$ cat src/rtl/plot_fb_writer.sv
// Plot-stream sink: clips plots, queues {addr, colour} in a small FIFO and
// drains them into a stallable framebuffer write port; also runs full-screen clears.
//
// state | meaning
// IDLE  | drain FIFO into the write port; accept clear requests once drained
// CLEAR | write clear_colour to every pixel in address order
// CDONE | clear finished, hold clear_done until clear_start drops
module plot_fb_writer #(
  parameter int DEPTH = 8,
  parameter int SCR_W = 160,
  parameter int SCR_H = 120
) (
  input  logic                     clk,
  input  logic                     rst_n,
  input  logic [7:0]               vga_x,
  input  logic [6:0]               vga_y,
  input  logic [2:0]               vga_colour,
  input  logic                     vga_plot,
  input  logic                     clear_start,
  input  logic [2:0]               clear_colour,
  output logic                     clear_done,
  output logic                     fb_we,
  output logic [14:0]              fb_addr,
  output logic [2:0]               fb_wdata,
  input  logic                     fb_wait,
  output logic                     busy,
  output logic                     overflow,
  output logic [$clog2(DEPTH):0]   fifo_count
);

  localparam int PW = $clog2(DEPTH);
  localparam int NPIX = SCR_W * SCR_H;
  localparam logic [14:0] LAST_ADDR = 15'(NPIX - 1);
  localparam logic [7:0] X_LIM = 8'(SCR_W);
  localparam logic [6:0] Y_LIM = 7'(SCR_H);
  localparam logic [14:0] ROW_W = 15'(SCR_W);
  localparam logic [PW:0] FULL_CNT = (PW + 1)'(DEPTH);

  typedef enum logic [1:0] {IDLE, CLEAR, CDONE} state_t;

  state_t        state;
  logic [14:0]   mem_addr [DEPTH];
  logic [2:0]    mem_col  [DEPTH];
  logic [PW-1:0] wr_ptr;
  logic [PW-1:0] rd_ptr;
  logic [PW:0]   count;
  logic [14:0]   clr_cnt;

  logic          push_req;
  logic          fifo_empty;
  logic          fifo_full;
  logic          out_free;
  logic          out_accept;
  logic          pop;
  logic          push;
  logic          overflow_set;
  logic [14:0]   plot_addr;

  assign push_req     = vga_plot && (vga_x < X_LIM) && (vga_y < Y_LIM);
  assign plot_addr    = 15'(vga_y) * ROW_W + 15'(vga_x);
  assign fifo_empty   = (count == '0);
  assign fifo_full    = (count == FULL_CNT);
  assign out_free     = !fb_we || !fb_wait;
  assign out_accept   = fb_we && !fb_wait;
  assign pop          = (state == IDLE) && out_free && !fifo_empty;
  // A pop on the same edge frees a slot, so a full FIFO can still take the push.
  assign push         = push_req && (!fifo_full || pop);
  assign overflow_set = push_req && fifo_full && !pop;

  assign busy       = !fifo_empty || fb_we || (state == CLEAR);
  assign fifo_count = count;

  always_ff @(posedge clk) begin
    if (push) begin
      mem_addr[wr_ptr] <= plot_addr;
      mem_col[wr_ptr]  <= vga_colour;
    end
  end

  always_ff @(posedge clk) begin
    if (!rst_n) begin
      wr_ptr <= '0;
      rd_ptr <= '0;
      count  <= '0;
    end else begin
      if (push)
        wr_ptr <= wr_ptr + 1'b1;
      if (pop)
        rd_ptr <= rd_ptr + 1'b1;
      case ({push, pop})
        2'b10:   count <= count + 1'b1;
        2'b01:   count <= count - 1'b1;
        default: count <= count;
      endcase
    end
  end

  always_ff @(posedge clk) begin
    if (!rst_n) begin
      state      <= IDLE;
      fb_we      <= 1'b0;
      fb_addr    <= '0;
      fb_wdata   <= '0;
      clear_done <= 1'b0;
      overflow   <= 1'b0;
      clr_cnt    <= '0;
    end else begin
      if (overflow_set)
        overflow <= 1'b1;
      case (state)
        IDLE: begin
          if (pop) begin
            fb_we    <= 1'b1;
            fb_addr  <= mem_addr[rd_ptr];
            fb_wdata <= mem_col[rd_ptr];
          end else if (out_free) begin
            fb_we <= 1'b0;
          end
          if (clear_start && fifo_empty && !fb_we) begin
            state    <= CLEAR;
            clr_cnt  <= '0;
            overflow <= 1'b0;
          end
        end
        CLEAR: begin
          // clr_cnt is the next pixel to present; it moves only when the register frees up.
          if (out_free) begin
            if (out_accept && fb_addr == LAST_ADDR) begin
              fb_we      <= 1'b0;
              clear_done <= 1'b1;
              state      <= CDONE;
            end else begin
              fb_we    <= 1'b1;
              fb_addr  <= clr_cnt;
              fb_wdata <= clear_colour;
              clr_cnt  <= clr_cnt + 1'b1;
            end
          end
        end
        CDONE: begin
          fb_we <= 1'b0;
          if (!clear_start) begin
            clear_done <= 1'b0;
            state      <= IDLE;
          end
        end
        default: state <= IDLE;
      endcase
    end
  end

endmodule

$ cat config.mk
export PLATFORM = asap7
export DESIGN_NAME = plot_fb_writer
export DESIGN_NICKNAME = d
export VERILOG_FILES = /design/src/rtl/plot_fb_writer.sv
export SDC_FILE = /design/constraint.sdc
export NUM_CORES = 1
export LEC_CHECK = 0
export ABC_AREA = 1
export ABC_CLOCK_PERIOD_IN_PS = 490
export BUFFER_PORTS_ARGS = -buffer_cell BUFx2_ASAP7_75t_R
export CELL_PAD_IN_SITES_DETAIL_PLACEMENT = 0
export CELL_PAD_IN_SITES_GLOBAL_PLACEMENT = 1
export CORE_UTILIZATION = 49
export CORNER = TC
export CTS_CLUSTER_SIZE = 25
export DETAILED_ROUTE_END_ITERATION = 12
export PLACE_DENSITY_LB_ADDON = 0.1
export SLEW_MARGIN = 20
export SYNTH_ARGS = -nofsm -noshare
export SYNTH_HDL_FRONTEND = slang
export SYNTH_SLANG_ARGS = --single-unit
export TNS_END_PERCENT = 10
$ cat constraint.sdc
# times in ps, capacitances in fF
create_clock -name clk -period 490 [get_ports clk]
set_input_delay 24.5 -clock clk [delete_from_list [all_inputs] [get_ports clk]]
set_output_delay 24.5 -clock clk [all_outputs]
set_load 2 [all_outputs]
# After elaboration in Yosys (flattened, before gate mapping)
# Memories as Yosys holds them, arrays and structs flattened. A register that Yosys moved wholly into a read port is not among the register bits.
# Cells that the tools add are included.
# Widths: inputs -> output; s select.
word_totals:
  n_memories: 2
  rom_bits: 0
  latchBits: 0
  reg_bits: 48
  output_inout_bits: 26
  ram_bits: 144
  input_bits: 26
  elab_cells: 101
op_classes:
  addsub: 6
  n_bitwise: 0
  multipliers: 1
  shift: 0
  n_lt_le_gt_ge: 2
  n_reduce_logical: 31
  div: 0
  muxes: 36
  n_eq_ne: 13
memory_table:
  columns: ["memory", "words", "word_bits", "rd", "rd_clocked_by_memory_dff", "wr", "line_no", "rtl"]
  rows:
  - ["mem_addr", 8, 15, 1, 1, 1, "42", "logic [14:0] mem_addr [DEPTH];"]
  - ["mem_col", 8, 3, 1, 1, 1, "43", "logic [2:0] mem_col [DEPTH];"]
op_table:
  columns: ["operator", "n"]
  rows:
  - ["$mux 15", 6]
  - ["$pmux 15 s2", 2]
  - ["$mux 3", 7]
  - ["$reduce_and 4->1", 4]
  - ["$add 15x1->15 const B", 1]
  - ["$add 15x8->15", 1]
  - ["$eq 15x15->1 const B", 1]
  - ["$mux 1", 12]
  - ["$logic_and 1x1->1", 11]
  - ["$mul 7x3->10 const B", 1]
  - ["$lt 8x8->1 const B", 1]
  - ["$mux 2", 4]
  - ["$ne 2x2->1 const B", 4]
  - ["$pmux 4 s2", 1]
  - ["$lt 7x7->1 const B", 1]
  - ["$add 3x1->3 const B", 2]
  - ["$pmux 2 s3", 1]
  - ["$pmux 3 s2", 1]
  - ["$reduce_bool 2->1", 3]
  - ["$logic_not 1->1", 5]
  - ["$add 4x1->4 const B", 1]
  - ["$eq 2x1->1 const B", 2]
  - ["$eq 2x2->1 const B", 2]
  - ["$eq 4x4->1 const B", 1]
  - ["10 further kinds", 14]

# Depth between registers and ports, before layout
# Gate-level depths: netlist of the first run.
logic_depth:
  depth_word: 9
  ltp_mapped: 14
  mapped_depth_nobuf: 14

# Least setup slack after synthesis of the first run
# Ideal clock, no wire load.
synth_path:
  path_kind: "input to register"
  from: "in vga_y[3]"
  to: "mem mem_addr[0][13]"
  t_required_ps: 468.5
  n_path_buf: 2
  cell_stages: 12
  setup_ps: 21.5
  t_arrival_ps: 346.3
  slack_ps: 122.2
  path_cell_list: "BUFx6f XNOR2x2 NOR2x1 FAx1 NOR2x1 NAND2x1 NOR2x1 INVx1 NOR2x1 FAx1 BUFx2 OAI21x1"
synth_between:
  elab_chain_cells: 5
  word_cells_on_any_way: 7
  classes_between: "1 x add/sub; 1 x mul; 1 x order compare; 2 x mux; 2 x reduce/logical"
synth_lines:
  columns: ["item", "line_no", "rtl"]
  rows:
  - ["start: declaration", "16", "input logic [6:0] vga_y,"]
  - ["branches (longest 5 deep; another with $add 15x8->15)", null, null]
  - ["end: declaration", "42", null]
# Several ways; the timed one is not identified.

# Worst setup path in the final report of the first run
layout_path:
  from: "reg state[1]"
  to: "out busy"
layout_between:
  elab_chain_cells: 2
layout_lines:
  columns: ["item", "line_no", "rtl"]
  rows:
  - ["start: declaration", "41", "state_t state;"]
  - ["start signal: assignment", "100", "state <= IDLE;"]
  - ["start signal: assignment", "120", "state <= CLEAR;"]
  - ["start signal: assignment", "131", "state <= CDONE;"]
  - ["$eq 2x1->1", "70", "assign busy = !fifo_empty || fb_we || (state == CLEAR);"]
  - ["$logic_or 1x1->1", "70", null]
  - ["end: declaration", "26", "output logic busy,"]
# Every way passes these cells.

==> results.md, run 1 <==
- Achievable clock frequency: 2.38 GHz
- Nets: 1260
- Pwr Density: 12900 nW/um^2
- Diodes inserted: 0
- Yosys reg bits: 195
- Post-Syn Area: 148 sq um
- Clk pin slew, worst setup/hold paths: 17 ps
- Finished Layout Cells: 1367
- Crit-path max FO: 27
- Num CTS Buffers: 17
- Initial core utilization: 0.502
- DR WL/cell: 2.07 microns
- Crit path cell chain: BUFx3 -> INVx1 -> NOR2x1 -> INVx2 -> BUFx3 -> NAND2x1 -> BUFx2
- Worst-case clock buffer depth: 2
- First-pass GRT wire length: 4.47 mm
- Area Growth Syn to Fin: 8.81%
- Clk sinks: 195
- Worst r2r path cells: 12
- Sequential area share after synthesis: 0.385
- Post-synthesis async set-or-reset flop share: 0
- Commonest register cell after synthesis: DFFHQNx1
- 1st-pass router iterations: 4
- Largest net degree at the start of global routing: 73
- Largest stage delay, worst path: 58 ps
- Worst vdd ir: 5.49 mV
- Via Count: 9731
- Sequential power share: 0.351
- Internal: 1.30 mW
- Reg-to-reg startpoint: fb_we
- CP Capture Type: primary output
- Slew margin rel.: 0.250
- Root Buffer: BUFx4
- Placed cell count: 1293
- Pins Over Slew Limit: 0
- Outcome: complete, no violations
- WS Path Type: flip-flop to primary output
- Setup TNS: 0 ps
- Vias/cell: 7.12
- Hold Path Class: primary input to flip-flop
- R2R Path End: mem_addr[0][12]
- Critical path data arrival time: 396 ps
- Core Area: 294 sq um
- DIE HEIGHT: 19.4 microns
- Measured slew at the worst slew-check pin: 240 ps
- Later-pin clock latency in the skew report: 89 ps
- Grt ovf: 0
- Crit path top cell by count: BUFx3
- Critical Path End: busy
- Switching Share: 0.371
- Setup crit start: state[1]
- Horiz. Die Dim: 19.4 microns
- Ys Warns: 1
- Clock skew: 7.63 ps
- Die ar.: 375 sq um
- Routed Wire Length: 2.83 mm
- Layout cell share with drive strength beyond 1: 0.212
- # port buffers: 51
- Worst EP required: 466 ps
- Synth cell types: 31
- DRC: 0
- Syn avg cell area: 0.127 sq um
- CP Launch Type: flip-flop
- Final Critical Period: 420 ps
- Setup-failing EPs final: 0
- Total GRT Usage: 0.0951
- Vias in the first global route: 8804
- H-tree depth: 4
- Reg2Reg Setup Slack: 87 ps
- Net Switching: 768 uW
- DP Wirelength: 1.89 mm
- Ports: 52
- Cells after synthesis: 1163
- Final Hold Viols: 0
- CTS tree: done
- Syn_nets: 1195
- Post-CTS Repair Setup Buffers: 0
- Gate power share: 0.439
- Leakage: 139 nW
- Number of cell rows: 63
- Critical path's slowest cell: DFFHQNx1
- Clock network fraction of total power: 0.209
- GP Congestion: 0.530
- DRT antenna net count: 0
- Maxcap violations: 0
- 1st-iter DRT viols: 230
- Final hold slack: 6.62 ps
- Period Utilization, post-route: 0.858
- RSZ-0062 raised after global routing: false
## registers in the layout, summed over array words and instances (netlist names), named ones only
signal      cells
state           2
overflow        1
wr_ptr          3
clear_done      1
fb_wdata        3
fb_addr        15
mem_addr      120
mem_col        24
fb_we           1
fifo_count      4
clr_cnt        15
rd_ptr          3
## logic make-up (layout without fill, tap and decap cells)
kind of cell,after synthesis,in the layout,share of synthesized area
DFF,195,195,0.385
and+or+nand+nor,316,316,0.195
adders and majority gates,7,7,0.00919
xor gates and xnor gates,21,21,0.0228
buffers and inverters,152,230,0.0715
AOI/OAI and AO/OA,472,472,0.316
## area by class of cell
class,instances,area [sq um]
timing repair buffer,116,8.85
clock buffer,23,5.21
tap,126,3.67
sequential,195,56.9
multi-input combinational,816,80.2
clock inverter,9,1.88
fill,1598,133
inverter,82,3.94
## stage by stage
| step | utilization | power (mW) | instance area, sq um | setup slack [ps] |
|---|---|---|---|---|
| 2_1_floorplan | - | 1.54 | 148 | 122 |
| 3_3_place_gp | 0.512 | 1.65 | 150 | 17.9 |
| 3_5_place_dp | 0.512 | 1.65 | 150 | 14.0 |
| 4_1_cts | 0.546 | 2.08 | 161 | 57.6 |
| 5_1_grt | 0.546 | 2.14 | 161 | 43.8 |
| 6_report | 0.546 | 2.07 | 161 | 69.6 |
## power by group through the flow
stage | clock network, mW | registers [mW] | logic, mW
2_1_floorplan | 0 | 0.737 | 0.800
3_3_place_gp | 0 | 0.747 | 0.903
3_5_place_dp | 0 | 0.747 | 0.904
4_1_cts | 0.438 | 0.728 | 0.915
5_1_grt | 0.452 | 0.733 | 0.959
6_report | 0.433 | 0.727 | 0.909
## cell usage after synthesis, types with 7 or more instances
library cell | n | area, sq um
AO21x1 | 278 | 24.3
DFFHQNx1 | 195 | 56.9
NOR2x1 | 155 | 13.6
OAI21x1 | 88 | 10.3
AOI21x1 | 83 | 9.68
INVx1 | 69 | 3.02
NAND2x1 | 59 | 5.16
BUFx2 | 45 | 3.28
AND2x2 | 39 | 3.41
AND3x1 | 32 | 2.80
XOR2x2 | 14 | 2.25
OA21x2 | 13 | 1.33
BUFx3 | 11 | 0.962
AO21x2 | 9 | 0.919
AND2x4 | 8 | 1.17
INVx3 | 8 | 0.583
AND4x1 | 7 | 0.714
XNOR2x2 | 7 | 1.12
## critical path, delay by kind of cell (launching register included)
family / cells / cell delay (ps)
buffers and inverters: 5 / 161
AND/OR/NAND/NOR: 2 / 87
flip-flops: 1 / 58
## timing repair
action | CTS | global route
hold buffers | 42 | 0
hold endpoints to repair | 82 | 0
resized for setup | 0 | 0
## worst min-delay path by stage
stage                          end  cells past startpoint  slack [ps]       start
floorplan           mem_addr[1][1]                      1          33    vga_x[1]
global placement        clear_done                      1          53  clear_done
detailed placement      clear_done                      1          53  clear_done
CTS                          fb_we                      5         0.6     fb_wait
global route                 fb_we                      5           2     fb_wait
finish                       fb_we                      5           7     fb_wait
## cell usage in the layout, fill, tap and decap left out, drive strengths merged
cell type,synthesis,routed
AND2,47,47
DFFHQN,195,195
OR3,6,6
CKINVDC,0,4
OAI21,88,88
AO21,287,287
NAND2,62,62
XOR2,14,14
BUF,70,139
XNOR2,7,7
AND3,32,32
AND4,7,7
NOR2,160,160
NAND3,2,2
MAJ,1,1
AOI21,83,83
OA21,13,13
INV,82,87
OA211,1,1
FA,6,6
## metal layers
| metal | share of wire | vias to the layer above | wire, microns | GRT usage |
|---|---|---|---|---|
| M5 | 0.015 | 0 | 42 | 0.0197 |
| M2 | 0.46 | 5350 | 1300 | 0.244 |
| M3 | 0.46 | 351 | 1290 | 0.179 |
| M4 | 0.068 | 36 | 191 | 0.0216 |
| M6 | 0 | 0 | 0 | 0 |
| M7 | 0 | - | 0 | 0 |
| M1 | - | 3994 | - | - |
(Power assumes the default switching activity.)
==> run 2: changes to the inputs <==
==> constraint.sdc (replaced) <==
# times in ps, capacitances in fF
create_clock -name clk -period 490 [get_ports clk]
set_input_delay 49 -clock clk [delete_from_list [all_inputs] [get_ports clk]]
set_output_delay 49 -clock clk [all_outputs]
set_load 2 [all_outputs]
==> run 2 against run 1 <==
  * Fmax shrank 1.6%
  * Combinational power fell by 0.4%
  * Register-to-register slack better by 12 ps
  * Largest cell class unchanged
  * Critical path depth increased by 1
  * Design area fell by 1.6%
  * Clock-buffer cell count down 1
  * Utilization is 0.89 points lower
  * Die area did not move
  * Critical path type unchanged
==> results.md, run 2 (same netlist as run 1, synthesis figures left out) <==
- Leakage: 137 nW (-1.8%)
- Root Buffer: BUFx4
- Largest net degree at the start of global routing: 73 (unchanged)
- Worst-case clock buffer depth: 2 (unchanged)
- DR WL/cell: 2.10 microns (+1.7%)
- Routed Wire Length: 2.82 mm (-0.25%)
- Nets: 1235 (-2.0%)
- Number of cell rows: 63 (unchanged)
- Crit-path max FO: 27 (unchanged)
- GP Congestion: 0.520 (-2.0%)
- DRT antenna net count: 0 (unchanged)
- Critical path's slowest cell: DFFHQNx1
- Area of placed instances: 151 sq um (+0.37%)
- Area of the multi-input gates: 80.2 sq um (unchanged)
- PnR Total Power: 2.03 mW (-1.9%)
- Ports: 52 (unchanged)
- Outcome: complete, no violations
- Fillers: 1635 (+2.3%)
- 1st-iter DRT viols: 181 (-21%)
- Clock skew: 6.99 ps (-0.634 ps)
- H-tree depth: 4 (unchanged)
- RSZ-0062 raised after global routing: false
- Largest regs: mem_addr x120, mem_col x24
- 1st-pass router iterations: 4 (unchanged)
- CTS tree: done
- Post-route cell area: 158 sq um (-1.6%)
- Setup-failing EPs final: 0 (unchanged)
- Layout cell share with drive strength beyond 1: 0.195 (-0.0169)
- Die ar.: 375 sq um (unchanged)
- DP Wirelength: 1.86 mm (-1.2%)
- Clk sinks: 195 (unchanged)
- Post-CTS Repair Setup Buffers: 0 (unchanged)
- M3 routed WL: 1.34 mm (+3.9%)
- Grt ovf: 0 (unchanged)
- Critical path data arrival time: 378 ps (-18 ps)
- Crit path cell chain: BUFx3 -> INVx1 -> NOR2x1 -> BUFx3 -> INVx2 -> BUFx3 -> NAND2x1 -> BUFx2
- Achievable clock frequency: 2.34 GHz (-1.6%)
- CP delay by family, top: buffers and inverters
- CP Launch Type: flip-flop
- Area Growth Syn to Fin: 7.03%
- Max FFs per register: 120 (unchanged)
- Worst vdd ir: 4.88 mV (-11%)
- Slew margin rel.: 0.248 (-0.00246)
- Largest Register: mem_addr
- Measured slew at the worst slew-check pin: 241 ps (+0.788 ps)
- DIE HEIGHT: 19.4 microns (unchanged)
- Final Hold Viols: 0 (unchanged)
- Crit path top cell by count: BUFx3
- First-pass GRT wire length: 4.51 mm (+0.96%)
- WL M2: 1.27 mm (-2.6%)
- Vias/cell: 7.16 (+0.65%)
- FF+latch area: 56.9 sq um (unchanged)
- Core Area: 294 sq um (unchanged)
- Horiz. Die Dim: 19.4 microns (unchanged)
- Hold Path Class: primary input to flip-flop
- Commonest non-fill, non-tap cell in the layout: AO21x1
- Hold_buf cts: 10 (-76%)
- Num CTS Buffers: 17 (unchanged)
- Commonest cells after routing, fill and taps aside: AO21x1 (278), DFFHQNx1 (194), NOR2x1 (155)
- WS Path Type: flip-flop to primary output
- Diodes inserted: 0 (unchanged)
- Largest stage delay, worst path: 59 ps (about the same)
- Pins Over Slew Limit: 0 (unchanged)
- Maxcap violations: 0 (unchanged)
- DRC: 0 (unchanged)
- Period Utilization, post-route: 0.872 (+0.0142)
- Worst EP required: 441 ps (-25 ps)
- Initial core utilization: 0.502 (unchanged)
- Vias in the first global route: 8818 (+0.16%)
- Clk pin slew, worst setup/hold paths: 20 ps (+2 ps)
- PostCTS Resize Cnt: 0 (unchanged)
- Pwr Density: 12900 nW/um^2 (-0.24%)
- CP Capture Type: primary output
- WL M4: 171 microns (-10%)
- Total GRT Usage: 0.0954 (+0.000285)
- WP buf/inv: 6 (+1)
- Final Critical Period: 427 ps (+6.97 ps)
- Later-pin clock latency in the skew report: 88 ps (about the same)
- Via Count: 9608 (-1.3%)
- # port buffers: 51 (unchanged)
run 2: cell types whose count changed in the layout (fill, tap and decap cells not counted), moves of 2 or more:
| cell | change |
|---|---|
| BUFx3 | +3 |
| BUFx2 | -30 |
| CKINVDCx5p33 | -2 |
| BUFx6f | +2 |
| INVx3 | +2 |
run 2: final cells by class:
cell class | instances | share of cell area
multi-input cells | 816 | 0.508
flip-flops and latches | 195 | 0.360
inverters | 82 | 0.0249
well taps | 126 | 0.0233
clock buffers | 22 | 0.0296
clock inverters | 9 | 0.00895
repair buffers | 91 | 0.0457
run 2: path summary, 6_finish.rpt:
| check | start | slack, ps | depth (start not counted) | endpoint |
|---|---|---|---|---|
| setup / recovery | state[1] | 63 | 8 | busy |
| setup reg to reg | fb_we | 99 | 12 | mem_addr[0][12] |
| hold / removal | vga_colour[0] | 13 | 3 | mem_col[0][0] |
| hold reg to reg | clear_done | 53 | 1 | clear_done |
run 2: worst reg2reg max path: stages, from the launching register on:
cell	delay (ps)
DFFHQNx1	70
INVx3	15
NAND2x2	21
INVx3	14
NOR2x2	13
INVx3	13
NAND2x2	15
NAND2x2	19
NOR2x2	54
AND2x4	62
INVx2	36
AND2x2	33
AOI21x1	12
run 2: where the power goes:
part,total [mW],switching (mW),internal (mW)
Clock,0.398,0.187,0.212
Sequential,0.727,0.0663,0.660
Combinational,0.905,0.505,0.400
Total,2.03,0.758,1.27
run 2: through the flow:
stage | hold WS [ps] | util | setup slack [ps] | instances | TNS, ps
3_3_place_gp | 53.1 | 0.514 | -3.63 | 1298 | -26.8
6_report | 12.8 | 0.537 | 62.7 | 1341 | 0
5_1_grt | 8.25 | 0.537 | 42.3 | 1341 | 0
4_1_cts | 0.0591 | 0.537 | 56.6 | 1339 | 0
2_1_floorplan | 51.4 | - | 97.7 | 1163 | 0
3_5_place_dp | 53.6 | 0.514 | -6.99 | 1298 | -53.3
run 2: routing by layer:
metal / part of all wire / GRT usage
M6: 0 / 0
M3: 0.47 / 0.187
M4: 0.061 / 0.0180
M5: 0.014 / 0.0168
M7: 0 / 0
M2: 0.45 / 0.243
==> run 3: changes to the inputs <==
- CORE_ASPECT_RATIO: default -> 0.8
==> run 3 against run 2 <==
  * Final cell count decreased by 1.5%
  * Wire length grew 4.9%
  * Largest cell class unchanged
  * Largest power group unchanged
  * Sequential cell count stayed put
  * Combinational power is 0.7% lower
  * First-iteration DRC count is 35% higher
  * Register-to-register slack improved by 4 ps
  * Setup slack got worse by 20 ps
  * Clock-buffer cell count increased by 3
  * Critical path depth shrank 1
  * Utilization fell by 1.0 points
  * Clock skew is 0.26 ps higher
==> results.md, run 3 (same netlist as run 1, synthesis figures left out) <==
- Clock skew: 7.26 ps (+0.264 ps)
- Area of the multi-input gates: 80.2 sq um (unchanged)
- Number of cell rows: 57 (-9.5%)
- Clk pin slew, worst setup/hold paths: 18 ps (about the same)
- RSZ-0062 raised after global routing: false
- Leakage: 136 nW (-0.37%)
- 1st-pass router iterations: 4 (unchanged)
- Worst EP required: 441 ps (about the same)
- Final Critical Period: 447 ps (+19.7 ps)
- First-pass GRT wire length: 4.63 mm (+2.6%)
- Period Utilization, post-route: 0.912 (+0.0401)
- Diodes inserted: 0 (unchanged)
- CP delay by family, top: buffers and inverters
- Achievable clock frequency: 2.24 GHz (-4.4%)
- CTS tree: done
- Initial core utilization: 0.496 (-0.00605)
- Largest Register: mem_addr
- DIE HEIGHT: 17.5 microns (-9.5%)
- Reg-to-reg startpoint: fb_we
- Commonest non-fill, non-tap cell in the layout: AO21x1
- WP buf/inv: 5 (-1)
- Critical Path Stages: 7 (-1)
- Critical path's slowest cell: BUFx3
- Crit path cell chain: BUFx3 -> INVx1 -> NOR2x1 -> INVx2 -> BUFx3 -> NAND2x1 -> BUFx2
- Die ar.: 375 sq um (+0.11%)
- Setup crit start: state[1]
- Core Area: 298 sq um (+1.2%)
- Via Count: 9810 (+2.1%)
- Vias/cell: 7.43 (+3.6%)
- Hold Path Class: primary input to flip-flop
- Crit path top cell by count: BUFx3
- Num CTS Buffers: 17 (unchanged)
- WL M2: 1.39 mm (+9.5%)
- DR WL/cell: 2.24 microns (+6.5%)
- Post-Route Utilization: 0.527 (-0.0101)
- Worst-case clock buffer depth: 2 (unchanged)
- Final hold slack: 4.84 ps (-7.97 ps)
- Root Buffer: BUFx4
- M3 routed WL: 1.35 mm (+0.90%)
- Worst vdd ir: 4.61 mV (-5.5%)
- Clock network fraction of total power: 0.202 (+0.006)
- Largest stage delay, worst path: 59 ps (about the same)
- Ports: 52 (unchanged)
- Internal: 1.29 mW (+1.2%)
- Largest regs: mem_addr x120, mem_col x24
- WL M4: 177 microns (+3.5%)
- Pwr Density: 13000 nW/um^2 (+1.2%)
- CP Capture Type: primary output
- Total GRT Usage: 0.0979 (+0.00250)
- Switching Share: 0.369 (-0.00465)
- Pins Over Slew Limit: 0 (unchanged)
- 1st-iter DRT viols: 245 (+35%)
- HP Start: clear_colour[2]
- Vias in the first global route: 8826 (+0.091%)
- Hold path cells: 5 (+2)
- Slew margin rel.: 0.402 (+0.154)
- Outcome: complete, no violations
- Highest routing layer actually used: M5
- Layout cell share with drive strength beyond 1: 0.190 (-0.00534)
- PnR Total Power: 2.04 mW (+0.50%)
- Commonest cells after routing, fill and taps aside: AO21x1 (278), DFFHQNx1 (194), NOR2x1 (155)
- GP Congestion: 0.553 (+6.4%)
- Grt ovf: 0 (unchanged)
- # port buffers: 51 (unchanged)
- WS Path Type: flip-flop to primary output
- DRT antenna net count: 0 (unchanged)
- Maxcap violations: 0 (unchanged)
- Clk sinks: 195 (unchanged)
- Measured slew at the worst slew-check pin: 191 ps (-49.4 ps)
- Worst r2r path cells: 12 (unchanged)
- Post-CTS Repair Setup Buffers: 0 (unchanged)
- DP Wirelength: 1.96 mm (+5.4%)
- H-tree depth: 4 (unchanged)
- Final Hold Viols: 0 (unchanged)
- Later-pin clock latency in the skew report: 89 ps (+2 ps)
- Nets: 1226 (-0.73%)
- Setup TNS: 0 ps (unchanged)
- Routed Wire Length: 2.96 mm (+4.9%)
- Fillers: 1571 (-3.9%)
- Horiz. Die Dim: 21.4 microns (+11%)
- Largest net degree at the start of global routing: 73 (unchanged)
- DRC: 0 (unchanged)
- Setup-failing EPs final: 0 (unchanged)
- Critical path data arrival time: 398 ps (+20 ps)
- FF+latch area: 56.9 sq um (unchanged)
- CP Launch Type: flip-flop
- Sequential power share: 0.357 (about the same)
- Gate power share: 0.441 (-0.005)
- Net Switching: 752 uW (-0.76%)
- Area Growth Syn to Fin: 6.30%
- Max FFs per register: 120 (unchanged)
- Crit-path max FO: 27 (unchanged)
==> run 3: cell types whose count changed in the layout (fill, tap and decap cells not counted), sizes merged <==
cell and delta:
BUF -6, CKINVDC -1, INV -1
==> run 3: power groups by stage <==
| stage | logic (mW) | registers [mW] | clock network [mW] |
|---|---|---|---|
| 2_1_floorplan | 0.800 | 0.737 | 0 |
| 3_3_place_gp | 0.901 | 0.747 | 0 |
| 3_5_place_dp | 0.903 | 0.747 | 0 |
| 4_1_cts | 0.907 | 0.729 | 0.418 |
| 5_1_grt | 0.947 | 0.735 | 0.432 |
| 6_report | 0.899 | 0.728 | 0.413 |
==> run 3: per-layer routing <==
| metal | vias to the layer above | track usage |
|---|---|---|
| M2 | 5471 | 0.254 |
| M3 | 360 | 0.184 |
| M6 | 0 | 0 |
| M4 | 53 | 0.0256 |
| M5 | 0 | 0.0144 |
| M7 | - | 0 |
| M1 | 3926 | - |
==> run 3: through the flow <==
stage | instance area, sq um | std cells | setup WS, ps
2_1_floorplan | 148 | 1163 | 97.7
5_1_grt | 157 | 1321 | 22.2
6_report | 157 | 1321 | 43.0
4_1_cts | 156 | 1317 | 39.8
3_5_place_dp | 150 | 1276 | 71.5
3_3_place_gp | 150 | 1276 | 73.1
==> run 3: cell type report <==
type	instances	share of cell area
flip-flops and latches	195	0.363
repair buffers	82	0.0411
inverters	82	0.0251
clock buffers	25	0.0338
clock inverters	7	0.00530
well taps	114	0.0212
multi-input cells	816	0.511
==> run 3: worst paths after layout <==
check                           slack [ps]              end
worst max-delay path                    43             busy
worst min-delay path                     5      fb_wdata[2]
worst max register to register         103  mem_addr[0][12]
worst min register to register          53       clear_done
==> run 3: worst reg2reg max path: cells and delay by family (launching register included) <==
| kind | cells | stage delay (ps) |
|---|---|---|
| and+or+nand+nor | 7 | 213 |
| buffers and inverters | 4 | 78 |
| DFF | 1 | 70 |
| AOI/OAI and AO/OA | 1 | 11 |
==> run 3: what timing repair did <==
action                                 CTS  global route
hold buffers                             9             2
endpoints found under the hold margin   65             2
gates resized for setup                  0             0
